### src/rtl/game_pkg.sv
`default_nettype none
// ============================================================================
// Module      : game_pkg
// Description : Shared types, status codes and helpers for the guessing game.
// Revision    : 1.0 - initial release
// ============================================================================
package game_pkg;

    typedef enum logic [1:0] {
        HINT_NONE = 2'b00,
        HINT_LOW  = 2'b01,
        HINT_HIGH = 2'b10,
        HINT_OK   = 2'b11
    } hint_t;

    localparam logic [1:0] ST_PLAY = 2'b11;
    localparam logic [1:0] ST_WIN  = 2'b01;
    localparam logic [1:0] ST_LOSE = 2'b00;

    localparam int c_T_DIFF1 = 30;
    localparam int c_T_DIFF2 = 60;
    localparam int c_T_DIFF3 = 90;

    // Exclusive upper bound of a valid guess for a given digit count.
    function automatic logic [10:0] digit_limit(input logic [1:0] digits);
        case (digits)
            2'd1:    digit_limit = 11'd10;
            2'd2:    digit_limit = 11'd100;
            2'd3:    digit_limit = 11'd1000;
            default: digit_limit = 11'd0;
        endcase
    endfunction

endpackage
`default_nettype wire

### src/rtl/button_edge.sv
`default_nettype none
// ============================================================================
// Module      : button_edge
// Description : Registers a level input and flags its rising edge.
// Revision    : 1.0 - initial release
// ============================================================================
module button_edge (
    input  logic clk,
    input  logic rst,
    input  logic i_level,
    output logic o_rise
);

    logic r_level_d;

    // Delayed copy resets high so a level held through reset is not an edge.
    always_ff @(posedge clk) begin
        if (rst)
            r_level_d <= 1'b1;
        else
            r_level_d <= i_level;
    end

    assign o_rise = i_level & ~r_level_d;

endmodule
`default_nettype wire

### src/rtl/guess_tracker.sv
`default_nettype none
// ============================================================================
// Module      : guess_tracker
// Description : Evaluates guesses and keeps round/miss/timer counters per level.
// Revision    : 1.0 - initial release
// ============================================================================
module guess_tracker
    import game_pkg::*;
#(
    parameter int T_DIFF1 = c_T_DIFF1,
    parameter int T_DIFF2 = c_T_DIFF2,
    parameter int T_DIFF3 = c_T_DIFF3
) (
    input  logic       clk,
    input  logic       restart,
    input  logic       confirmButton,
    input  logic       tick_1hz,
    input  logic [9:0] guess,
    input  logic [9:0] secret,
    input  logic [1:0] Max_digit,
    input  logic [1:0] WINorLOSE,
    output logic [2:0] incorrect_guesses,
    output logic [2:0] round,
    output logic [6:0] timer,
    output logic [1:0] hint,
    output logic       req_secret
);

    logic       w_press;
    logic       w_load;
    logic       w_play;
    logic       w_eval;
    logic       w_in_range;
    logic [6:0] w_preload;

    logic [2:0] r_incorrect;
    logic [2:0] r_round;
    logic [6:0] r_timer;
    hint_t      r_hint;
    logic       r_req;
    logic [1:0] r_prev_digit;

    button_edge u_confirm_edge (
        .clk     (clk),
        .rst     (restart),
        .i_level (confirmButton),
        .o_rise  (w_press)
    );

    always_comb begin
        w_preload = 7'(T_DIFF1);
        case (Max_digit)
            2'd2:    w_preload = 7'(T_DIFF2);
            2'd3:    w_preload = 7'(T_DIFF3);
            default: w_preload = 7'(T_DIFF1);
        endcase
    end

    assign w_load     = (Max_digit != 2'd0) && (Max_digit != r_prev_digit);
    assign w_play     = (WINorLOSE == ST_PLAY);
    assign w_eval     = w_press && w_play && (r_timer != 7'd0) && !w_load;
    assign w_in_range = ({1'b0, guess} < digit_limit(Max_digit));

    // A level load takes priority over both a press and a tick in the same cycle.
    always_ff @(posedge clk) begin
        if (restart) begin
            r_incorrect  <= 3'd0;
            r_round      <= 3'd1;
            r_timer      <= 7'(T_DIFF1);
            r_hint       <= HINT_NONE;
            r_req        <= 1'b0;
            r_prev_digit <= 2'd0;
        end else begin
            r_req <= 1'b0;
            if (w_load) begin
                r_round      <= 3'd1;
                r_incorrect  <= 3'd0;
                r_timer      <= w_preload;
                r_hint       <= HINT_NONE;
                r_req        <= 1'b1;
                r_prev_digit <= Max_digit;
            end else if (w_play) begin
                if (tick_1hz && (r_timer != 7'd0))
                    r_timer <= r_timer - 7'd1;
                if (w_eval) begin
                    if ((guess == secret) && w_in_range) begin
                        r_hint <= HINT_OK;
                        r_req  <= 1'b1;
                        if (r_round != 3'd7)
                            r_round <= r_round + 3'd1;
                    end else begin
                        r_hint <= (guess < secret) ? HINT_LOW : HINT_HIGH;
                        if (r_incorrect != 3'd7)
                            r_incorrect <= r_incorrect + 3'd1;
                    end
                end
            end
        end
    end

    assign incorrect_guesses = r_incorrect;
    assign round             = r_round;
    assign timer             = r_timer;
    assign hint              = r_hint;
    assign req_secret        = r_req;

endmodule
`default_nettype wire

### config.mk
export PLATFORM = ihp-sg13g2
export DESIGN_NAME = guess_tracker
export DESIGN_NICKNAME = d
export VERILOG_FILES = /design/src/rtl/game_pkg.sv /design/src/rtl/button_edge.sv /design/src/rtl/guess_tracker.sv
export SDC_FILE = /design/constraint.sdc
export NUM_CORES = 1
export LEC_CHECK = 0
export ABC_AREA = 0
export BUFFER_PORTS_ARGS = -buffer_cell sg13g2_buf_2
export CORE_UTILIZATION = 40
export DETAILED_ROUTE_END_ITERATION = 6
export PLACE_DENSITY = 0.75
export SETUP_SLACK_MARGIN = 0.5
export SYNTH_ARGS = -nofsm -noshare
export SYNTH_HDL_FRONTEND = slang
export SYNTH_SLANG_ARGS = --single-unit
### constraint.sdc
create_clock -name clk -period 1.6 [get_ports clk]
set_input_delay 0.08 -clock clk [delete_from_list [all_inputs] [get_ports clk]]
set_output_delay 0.08 -clock clk [all_outputs]
set_load 0.03 [all_outputs]
# Word-level counts from Yosys, hierarchy flattened
# Cells that the tools add are included.
totals:
  output_inout_bits: 16
  register_bits: 19
  wordCells: 50
  in_bits: 28
classes:
  n_addsub: 3
  bitwise_logic: 3
  muxes: 11
  n_reduce_logical: 16
  n_lt_le_gt_ge: 2
  n_eq_ne: 8
ops:
  columns: ["cell", "n"]
  rows:
  - ["$pmux 10 s3", 1]
  - ["$mux 7", 3]
  - ["$pmux 7 s2", 1]
  - ["$lt 10x11->1", 1]
  - ["$eq 10x10->1", 1]
  - ["$lt 10x10->1", 1]
  - ["$reduce_and 4->1", 2]
  - ["$reduce_bool 7->1", 1]
  - ["$sub 7x1->7 const B", 1]
  - ["$add 3x1->3 const B", 2]
  - ["$eq 2x2->1 const B", 3]
  - ["$logic_and 1x1->1", 6]
  - ["$ne 3x3->1 const B", 2]
  - ["$reduce_bool 2->1", 3]
  - ["$mux 1", 4]
  - ["$mux 2", 2]
  - ["$reduce_and 2->1", 2]
  - ["$eq 2x1->1 const B", 1]
  - ["$ne 2x2->1", 1]
  - ["$not 1->1", 2]
  - ["$reduce_or 2->1", 1]
  - ["$and 1x1->1", 1]
  - ["$logic_not 1->1", 1]

# Logic depth before layout (Yosys ltp)
# Gate-level depths: netlist (run 1).
depth:
  ltp_word: 8
  mapped_depth: 7

# Cells and area by module
# Synthesis (run 1) repeated with hierarchy kept, for this count alone.
unflattened:
  cells_unflattened: 163
  hier_area_um2: 2349.6
modules_own_cells:
  columns: ["module", "area_per_inst_um2", "cells_per_inst", "instances"]
  rows:
  - ["guess_tracker", 2275.2, 159, 1]
  - ["button_edge", 74.4, 4, 1]

# Least setup slack after synthesis (run 1)
# Ideal clock, no wire load.
synth_timing:
  path_type: "register to register"
  startpoint: "reg r_timer[0], in the netlist timer[0]"
  endpoint: "reg r_round[1], in the netlist round[1]"
  arrival_ns: 1.117
  stages_incl_launch_ff: 7
  setup_slack_ns: 0.344
  n_path_buf: 1
  period_less_slack_ns: 1.256
  path_cell_list: "dfrbpq_1 -> nor4_1 -> and2_1 -> nor4_1 -> buf_1 -> nand3_1 -> a221oi_1"
synth_between:
  elab_chain_len: 4
synth_rtl:
  columns: ["item", "line", "text"]
  rows:
  - ["start: declaration", "guess_tracker.sv:38", "logic [6:0] r_timer;"]
  - ["start signal: assignment", "guess_tracker.sv:69", "r_timer <= 7'(T_DIFF1);"]
  - ["start signal: assignment", "guess_tracker.sv:78", "r_timer <= w_preload;"]
  - ["start signal: assignment", "guess_tracker.sv:84", "r_timer <= r_timer - 7'd1;"]
  - ["$reduce_bool 7->1", "guess_tracker.sv:61", "assign w_eval = w_press && w_play && (r_timer != 7'd0) && !w_load;"]
  - ["$logic_and 1x1->1 (2 in a row)", "guess_tracker.sv:61", null]
  - ["$reduce_and 4->1 (no line)", null, null]
  - ["end signal: assignment", "guess_tracker.sv:90", "r_round <= r_round + 3'd1;"]
  - ["end: declaration", "guess_tracker.sv:37", "logic [2:0] r_round;"]
# Every way passes these cells.
# A chain may end at the register's enable or synchronous reset.

# Worst setup path after layout (run 1)
layout_timing:
  startpoint: "reg r_timer[2], in the netlist timer[2]"
  endpoint: "reg r_incorrect[1], in the netlist incorrect_guesses[1]"
layout_between:
  elab_chain_len: 4
layout_rtl:
  columns: ["item", "line", "text"]
  rows:
  - ["$reduce_bool 7->1", "guess_tracker.sv:61", null]
  - ["$logic_and 1x1->1 (2 in a row)", "guess_tracker.sv:61", null]
  - ["$reduce_and 4->1 (no line)", null, null]
  - ["end signal: assignment", "guess_tracker.sv:94", "r_incorrect <= r_incorrect + 3'd1;"]
  - ["end: declaration", "guess_tracker.sv:36", "logic [2:0] r_incorrect;"]
# Every way passes these cells.

==> results of run 1 <==
state kept, by name (all words and copies together), names as in the netlist:
signal	flops
u_confirm_edge.r_level_d	1
req_secret	1
timer	7
r_prev_digit	2
hint	2
incorrect_guesses	3
round	3
placed cells by master (no fill, tap or decap), drive strengths merged:
cell and n:
a21o 3, a21oi 19, a221oi 3, a22oi 2
and2 1, and3 3, and4 2, buf 66
dfrbpq 19, inv 13, nand2 12, nand2b 16
nand3 6, nand3b 3, nand4 6, nor2 12
nor2b 6, nor3 3, nor4 4, o21ai 15
or2 4, or3 3, or4 1, tiehi 19
xnor2 6, xor2 2
routing by layer:
layer	up-vias	global-route usage
Metal4	3	0
Metal2	589	0.134
Metal3	22	0.0835
Metal5	-	0
Metal1	746	-
final cells by class:
cell class	instances	area, um^2
tie cells	19	138
multi-input cells	132	1360
clock inverters	1	5.44
inverters	12	65.3
fillers	319	2320
flip-flops and latches	19	945
clock buffers	7	87.1
repair buffers	59	519
cell families (layout without fill, tap and decap cells):
logic type,Yosys count,in the layout,synth area share
compound gates,42,42,0.176
xor+xnor,8,8,0.0497
buf+inv,15,79,0.0373
flops,19,19,0.398
other cells,1,19,0.00311
simple gates,82,82,0.335
stage by stage:
step	hold slack, ps	setup slack (ps)
6_report	59.5	479
5_1_grt	56.2	383
4_1_cts	58.8	498
3_5_place_dp	250	262
3_3_place_gp	250	302
2_1_floorplan	175	470
worst max-delay path: stages, from the launching register on:
cell and delay (ps):
dfrbpq_2 210, nor4_2 60, and2_1 90, nor4_2 180, nand4_1 170, or4_1 210, and3_1 80
worst max path at each step:
stage	startpoint	to	slack [ps]	depth (start not counted)
3_5_place_dp	guess[6]	incorrect_guesses[1]	260	8
2_1_floorplan	guess[8]	round[0]	470	6
3_3_place_gp	guess[6]	incorrect_guesses[1]	300	8
5_1_grt	timer[2]	hint[0]	380	7
6_report	timer[2]	incorrect_guesses[1]	480	6
4_1_cts	timer[4]	incorrect_guesses[1]	500	6
timing repair:
item,CTS,global route
endpoints found under the setup margin,9,14
gates resized for setup,3,6
pin swaps,4,9
setup buffers,2,10
hold buffers,0,0
where the power goes:
group | switching [mW] | internal (mW)
clock | 0.108 | 0.131
combinational | 0.0779 | 0.0615
sequential | 0.00711 | 0.642
==> impl_metrics.py, run 1 <==
metrics = {
    "floorplan": {
        "die_w_um": 111,
        "pin_count": 44,
        "rows": 19,
        "die-area_um2": 12400,
        "die_h_um": 111,
        "initial_core_util": 0.429,
        "coreArea_um2": 5450,
        "tap_cells": 0,
    },
    "detailed_routing": {
        "dr.pass1.iters": 4,
        "viasPerCell": 5.46,
        "wirelength_mm": 4.88,
        "final_antenna_net_count": 0,
        "drt_iter0_drc": 74,
        "wl_metal3_mm": 2.08,
        "top_layer": "Metal5",
        "wire_per_inst_um": 19.6,
        "drc": 0,
        "vias": 1360,
        "dr_wl_metal4_um": 52,
        "wl_metal2_mm": 2.73,
    },
    "finish": {
        "utilization": 0.573,
        "drive_gt1_frac": 0.281,
        "nets": 276,
        "synthToLayoutAreaGrowth_pct": 33.6,
        "diodes": 0,
        "final_cells": 249,
        "stdcell_area_um2": 3120,
    },
    "timing": {
        "hold_viol": 0,
        "relSlewSlack": 0.915,
        "clock_skew_ps": 7.39,
        "rsz0062_at_grt": "yes",
        "drv_slew": 0,
        "setup_violations": 0,
        "fmax_mhz": 892,
        "worst_slew_pin_slew_ps": 214,
        "min_period_over_period": 0.701,
        "finalSetupTns_ps": 0,
        "drv_fanout": 0,
        "period_minus_slack_ps": 1120,
    },
    "synthesis": {
        "netlist_area_um2": 2340,
        "synth_area_leaders": "dfrbpq_1 (40%), a21oi_1 (7.4%), nand2b_1 (5.8%)",
        "yosysTopAreaCellShare": 0.398,
        "yosys_warnings": 1,
        "yosysUniqueCellTypes": 28,
        "netlist_top_cells_count": "a21oi_1 (19), dfrbpq_1 (19), nand2b_1 (15), o21ai_1 (15)",
        "ys_seq_area_frac": 0.398,
        "dominantRegCellSynth": "dfrbpq_1",
        "ys_ff_latch": 19,
        "synthCells": 167,
        "synth_area_per_cell_um2": 14.0,
        "synth_top_area_cell": "dfrbpq_1",
    },
    "run": {
        "max_cap_violations": 0,
    },
    "worst_setup_path": {
        "path_max_fanout": 5,
        "cp-start-kind": "flop",
        "rrSetupSlack_ps": 480,
        "critical_path_arrival_ps": 1200,
        "reg2reg_depth": 6,
        "reg2reg_to": "incorrect_guesses[1]",
        "critPathRequiredTime_ps": 1680,
        "critPathKind": "flop to flop",
        "worst_setup_path_end_kind": "flop",
        "rr_startpoint": "timer[2]",
    },
    "place": {
        "hpwl_mm": 3.84,
        "place_area_um2": 2900,
        "io_buffers": 43,
        "dp.cells": 229,
        "place_congestion": 0.472,
    },
    "pwr": {
        "vdd_drop_max_v": 0.00335,
        "static-leakage-power_nw": 158,
        "p_total_mw": 1.03,
        "powerDensity_nw_per_um2": 329,
    },
    "min_path": {
        "min_path_type": "primary input to flop",
        "holdPathEnd": "req_secret",
        "hp-start": "restart",
        "whs_path_depth": 2,
    },
    "cts": {
        "clk_pin_slew_ps": 40,
        "clock_latency_ps": 190,
        "cts_made_buffers": 5,
        "cts_tree": "done",
        "h-tree-depth": 2,
        "cts.sinks": 19,
        "root_buffer": "buf_4",
        "ctsLongestPathBuffers": 2,
    },
    "outcome": {
        "run_status": "finished clean",
    },
    "grt": {
        "grt_pass1_wl_mm": 7.25,
        "grt_overflow": 0,
        "grt_antenna_before_repair": 0,
        "grtUsageTotal": 0.0528,
        "grt_pass1_vias": 1281,
        "grt_max_degree": 9,
    },
}
No activity file was read; power rests on OpenSTA's default activity.
==> inputs of run 2 (changes only) <==
--- a/config.mk
+++ b/config.mk
@@ -5,7 +5,7 @@
 export SDC_FILE = /design/constraint.sdc
 export NUM_CORES = 1
 export LEC_CHECK = 0
-export ABC_AREA = 0
+export ABC_AREA = 1
 export BUFFER_PORTS_ARGS = -buffer_cell sg13g2_buf_2
 export CORE_UTILIZATION = 40
 export DETAILED_ROUTE_END_ITERATION = 6
==> constraint.sdc (replaced) <==
create_clock -name clk -period 1.15 [get_ports clk]
set_input_delay 0.0575 -clock clk [delete_from_list [all_inputs] [get_ports clk]]
set_output_delay 0.0575 -clock clk [all_outputs]
set_load 0.03 [all_outputs]
==> run 2 against run 1 <==
Against the previous run:
- global-route usage increased by 0.50 points
- critical path depth increased by 3
- die area increased by 0.58%
- sequential share of layout area decreased by 2.1 points
- first-iteration DRC count increased by 6.8%
- sequential cell count unchanged
- cell count increased by 18%
- register-to-register slack got worse by 410 ps
- combinational power increased by 82%
- synthesized cell count increased by 16%
- core utilization increased by 3.9 points
- clock power increased by 39%
- critical path type unchanged
==> impl_metrics.py, run 2 <==
metrics = {
    "outcome": {
        "run_status": "finished clean",
    },
    "timing": {
        "hold_viol": 0,
        "drv_slew": 0,
        "period_minus_slack_ps": 1080,
        "fmax_mhz": 923,
        "worst_slew_pin_slew_ps": 213,
        "min_period_over_period": 0.942,
        "drv_fanout": 0,
        "setup_ws_ps": 67.1,
        "setup_violations": 0,
        "clock_skew_ps": 4.72,
        "relSlewSlack": 0.915,
        "rsz0062_at_grt": "yes",
        "finalSetupTns_ps": 0,
        "hold_slack_ps": 57.3,
    },
    "grt": {
        "grt_pass1_wl_mm": 8.14,
        "grtUsageTotal": 0.0579,
        "grt_overflow": 0,
        "grt_antenna_before_repair": 0,
        "grt_max_degree": 7,
        "grt_pass1_vias": 1385,
    },
    "detailed_routing": {
        "wl_metal2_mm": 3.05,
        "vias": 1414,
        "dr_wl_metal4_um": 120,
        "viasPerCell": 4.81,
        "wirelength_mm": 5.28,
        "drt_iter0_drc": 79,
        "drc": 0,
        "wl_metal3_mm": 2.11,
        "final_antenna_net_count": 0,
        "dr.pass1.iters": 4,
        "wire_per_inst_um": 18.0,
    },
    "synthesis": {
        "synth_area_leaders": "dfrbpq_1 (39%), nand2_1 (16%), inv_1 (6.9%)",
        "ys_ff_latch": 19,
        "dominantRegCellSynth": "dfrbpq_1",
        "yosys_warnings": 1,
        "yosysTopAreaCellShare": 0.395,
        "synthCells": 194,
        "netlist_area_um2": 2360,
        "synth.most_common_cell": "nand2_1",
        "ys_seq_area_frac": 0.395,
        "netlist_top_cells_count": "nand2_1 (51), inv_1 (30), dfrbpq_1 (19), nor2_1 (19), a21oi_1 (16)",
        "synth_area_per_cell_um2": 12.1,
        "synth_top_area_cell": "dfrbpq_1",
        "yosysUniqueCellTypes": 24,
    },
    "worst_setup_path": {
        "critical_path_arrival_ps": 1140,
        "worst_setup_path_end_kind": "flop",
        "path_max_fanout": 5,
        "critPathKind": "flop to flop",
        "cp-start-kind": "flop",
        "critPathRequiredTime_ps": 1210,
    },
    "place": {
        "hpwl_mm": 4.03,
        "io_buffers": 43,
        "place_area_um2": 2930,
        "pre_cts_slack_ps": 51.8,
        "place_congestion": 0.477,
    },
    "floorplan": {
        "rows": 19,
        "die_h_um": 112,
        "coreArea_um2": 5480,
        "die-area_um2": 12500,
        "initial_core_util": 0.430,
        "die_w_um": 112,
        "pin_count": 44,
        "tap_cells": 0,
    },
    "cts": {
        "root_buffer": "buf_4",
        "ctsLongestPathBuffers": 2,
        "cts_made_buffers": 5,
        "clk_pin_slew_ps": 40,
        "cts.sinks": 19,
        "h-tree-depth": 2,
        "cts_tree": "done",
        "clock_latency_ps": 180,
    },
    "pwr": {
        "static-leakage-power_nw": 148,
        "powerDensity_nw_per_um2": 446,
        "vdd_drop_max_v": 0.00583,
    },
    "run": {
        "max_cap_violations": 0,
    },
    "finish": {
        "nets": 321,
        "final_common_cell": "nand2_1",
        "synthToLayoutAreaGrowth_pct": 42.5,
        "layout_common_cells": "nand2_1 (48), buf_2 (46), inv_1 (27)",
        "largest_register_ffs": 7,
        "stdcell_area_um2": 3360,
        "drive_gt1_frac": 0.303,
        "fillCellCount": 310,
        "diodes": 0,
    },
    "min_path": {
        "min_path_type": "primary input to flop",
    },
}
## run 2: cell types whose count changed after synthesis, sizes merged, moves of 4 or more
cell	previous run	this run
inv	12	32
or2	4	0
nor2	12	21
o21ai	15	9
xnor2	6	1
nand2	12	54
nand4	6	2
nand3	6	11
nand2b	16	8
## run 2: cell type report
cell class                      instances  area [um^2]  share of cell area
Sequential cell                        19          945               0.281
Timing Repair Buffer                   74          708               0.211
Clock inverter                          1         5.44             0.00162
Tie cell                               19          138              0.0411
Multi-Input combinational cell        142         1290               0.383
Clock buffer                            7         87.1              0.0259
Inverter                               32          189              0.0562
## run 2: through the flow
stage / total power [mW] / util / instances
after CTS: 1.49 / 0.588 / 291
final: 1.50 / 0.613 / 294
after global placement: 1.13 / 0.535 / 259
after global routing: 1.57 / 0.613 / 294
after floorplan: 1.05 / - / 212
after detailed placement: 1.13 / 0.535 / 259
## run 2: layer usage
metal / global-route usage / share of wire
Metal5: 0 / 0
Metal4: 0 / 0.023
Metal3: 0.0893 / 0.40
Metal2: 0.150 / 0.58
## run 2: repair_timing
item | CTS | global route
endpoints found under the setup margin | 16 | 22
hold buffers | 0 | 0
setup buffers | 24 | 3
pin swaps | 14 | 8
resized for setup | 9 | 23
## run 2: cells by family after synthesis
| group | after synthesis | share of synthesized area |
|---|---|---|
| flops | 19 | 0.395 |
| simple gates | 106 | 0.365 |
| other cells | 1 | 0.00308 |
| xor+xnor | 6 | 0.0370 |
| compound gates | 30 | 0.123 |
| buf+inv | 32 | 0.0770 |
## run 2: worst max-delay path, cell delays in order (launching register included)
cell and delay, ps:
dfrbpq_2 190, nor2_2 40, nand2b_1 60, nor2b_2 40, nand3_1 60, nand3b_1 210
buf_1 120, buf_1 70, o21ai_1 80, nand3b_1 90
## run 2: path summary, 6_finish.rpt
kind	depth (start not counted)	end	start	slack [ps]
setup / recovery	9	timer[3]	timer[0]	70
hold / removal	2	req_secret	restart	60
setup reg to reg	9	timer[3]	timer[0]	70
hold reg to reg	2	hint[1]	hint[1]	310
## run 2: power by group
| group | internal [mW] | switching [mW] |
|---|---|---|
| logic | 0.112 | 0.141 |
| registers | 0.902 | 0.0105 |
| clock network | 0.182 | 0.151 |
| total | 1.19 | 0.303 |
==> inputs of run 3 (changes only) <==
--- a/config.mk
+++ b/config.mk
@@ -9,7 +9,7 @@
 export BUFFER_PORTS_ARGS = -buffer_cell sg13g2_buf_2
 export CORE_UTILIZATION = 40
 export DETAILED_ROUTE_END_ITERATION = 6
-export PLACE_DENSITY = 0.75
+export PLACE_DENSITY = 0.69
 export SETUP_SLACK_MARGIN = 0.5
 export SYNTH_ARGS = -nofsm -noshare
 export SYNTH_HDL_FRONTEND = slang
==> constraint.sdc (replaced) <==
create_clock -name clk -period 1.4 [get_ports clk]
set_input_delay 0.07 -clock clk [delete_from_list [all_inputs] [get_ports clk]]
set_output_delay 0.07 -clock clk [all_outputs]
set_load 0.03 [all_outputs]
==> run 3 against run 2 <==
Against the previous run:
- via count decreased by 5.0%
- wire length decreased by 7.0%
- count of clock-buffer cells in the layout unchanged
==> impl_metrics.py, run 3 (synthesized netlist as in run 2, its figures left out) <==
metrics = {
    "finish": {
        "nets": 311,
        "drive_gt1_frac": 0.268,
        "synthToLayoutAreaGrowth_pct": 34.8,
        "diodes": 0,
        "largest_register_ffs": 7,
        "utilization": 0.580,
        "layout_common_cells": "nand2_1 (48), buf_2 (46), inv_1 (28)",
        "final_cells": 284,
        "stdcell_area_um2": 3180,
        "final_common_cell": "nand2_1",
    },
    "cts": {
        "cts.sinks": 19,
        "clk_pin_slew_ps": 40,
        "cts_tree": "done",
        "clock_latency_ps": 190,
        "root_buffer": "buf_4",
        "postCtsHoldBufs": 0,
        "ctsLongestPathBuffers": 2,
        "h-tree-depth": 2,
        "cts_made_buffers": 5,
    },
    "grt": {
        "grt_pass1_vias": 1349,
        "grtUsageTotal": 0.0584,
        "grt_max_degree": 7,
        "grt_pass1_wl_mm": 8.04,
        "grt_overflow": 0,
        "grt_antenna_before_repair": 0,
    },
    "timing": {
        "fmax_mhz": 925,
        "drv_fanout": 0,
        "hold_slack_ps": 58.2,
        "hold_viol": 0,
        "worst_slew_pin_slew_ps": 193,
        "drv_slew": 0,
        "min_period_over_period": 0.772,
        "finalSetupTns_ps": 0,
        "relSlewSlack": 0.923,
        "rsz0062_at_grt": "yes",
        "setup_ws_ps": 319,
        "period_minus_slack_ps": 1080,
        "setup_violations": 0,
        "clock_skew_ps": 8.61,
    },
    "floorplan": {
        "die_w_um": 112,
        "die-area_um2": 12500,
        "die_h_um": 112,
        "rows": 19,
        "tap_cells": 0,
        "initial_core_util": 0.430,
        "pin_count": 44,
        "coreArea_um2": 5480,
    },
    "place": {
        "dp.cells": 255,
        "place_area_um2": 2900,
        "place_congestion": 0.482,
        "pre_cts_slack_ps": 224,
        "hpwl_mm": 3.84,
        "io_buffers": 43,
    },
    "worst_setup_path": {
        "critical_path_arrival_ps": 1150,
        "critPathRequiredTime_ps": 1470,
        "reg2reg_depth": 10,
        "path_max_fanout": 3,
        "critPathKind": "flop to flop",
        "cp-start-kind": "flop",
        "worst_setup_path_end_kind": "flop",
    },
    "min_path": {
        "min_path_type": "primary input to flop",
        "whs_path_depth": 2,
    },
    "detailed_routing": {
        "viasPerCell": 4.73,
        "drc": 0,
        "vias": 1343,
        "final_antenna_net_count": 0,
        "dr.pass1.iters": 4,
        "wire_per_inst_um": 17.3,
        "drt_iter0_drc": 65,
        "wirelength_mm": 4.91,
    },
    "pwr": {
        "static-leakage-power_nw": 152,
        "p_total_mw": 1.21,
        "vdd_drop_max_v": 0.00312,
        "powerDensity_nw_per_um2": 381,
    },
    "run": {
        "max_cap_violations": 0,
    },
    "outcome": {
        "run_status": "finished clean",
    },
}
## run 3: changes by cell type in the layout (fill, tap and decap cells not counted), sizes merged
cell and change:
buf -10
## run 3: power by group
part	total (mW)	switching, mW	internal (mW)
Clock	0.275	0.126	0.149
Combinational	0.188	0.110	0.0774
Sequential	0.748	0.00803	0.740
Total	1.21	0.244	0.966
## run 3: worst paths after layout
kind / from / end / slack (ps)
max: timer[0] / hint[1] / 320
min: restart / r_prev_digit[1] / 60
max reg2reg: timer[0] / hint[1] / 320
min reg2reg: round[1] / round[1] / 300
## run 3: final cells by class
class | instances | area [um^2]
inverter | 32 | 187
timing repair buffer | 64 | 548
tie | 19 | 138
sequential | 19 | 942
fill | 337 | 2300
clock buffer | 7 | 87.1
clock inverter | 1 | 5.44
multi-input combinational | 142 | 1270
## run 3: worst max-delay path, cell delays in order (launching register included)
cell      delay [ps]
dfrbpq_2         190
nor2_2            70
nand2b_1          90
nor2b_2           80
nand3_1          110
nand3_1          110
buf_1             90
buf_1             60
buf_2             70
nand2_2           40
a21oi_1           60
## run 3: what timing repair did
item                                    CTS  global route
endpoints found under the setup margin   16            16
setup buffers                            19             2
pin swaps                                 8             5
gates resized for setup                   5             4
## run 3: metal layers
layer | track usage | vias to the layer above | wire length, um
Metal5 | 0 | - | 0
Metal3 | 0.0827 | 12 | 1930
Metal2 | 0.161 | 536 | 2920
Metal4 | 0 | 0 | 59
Metal1 | - | 795 | -
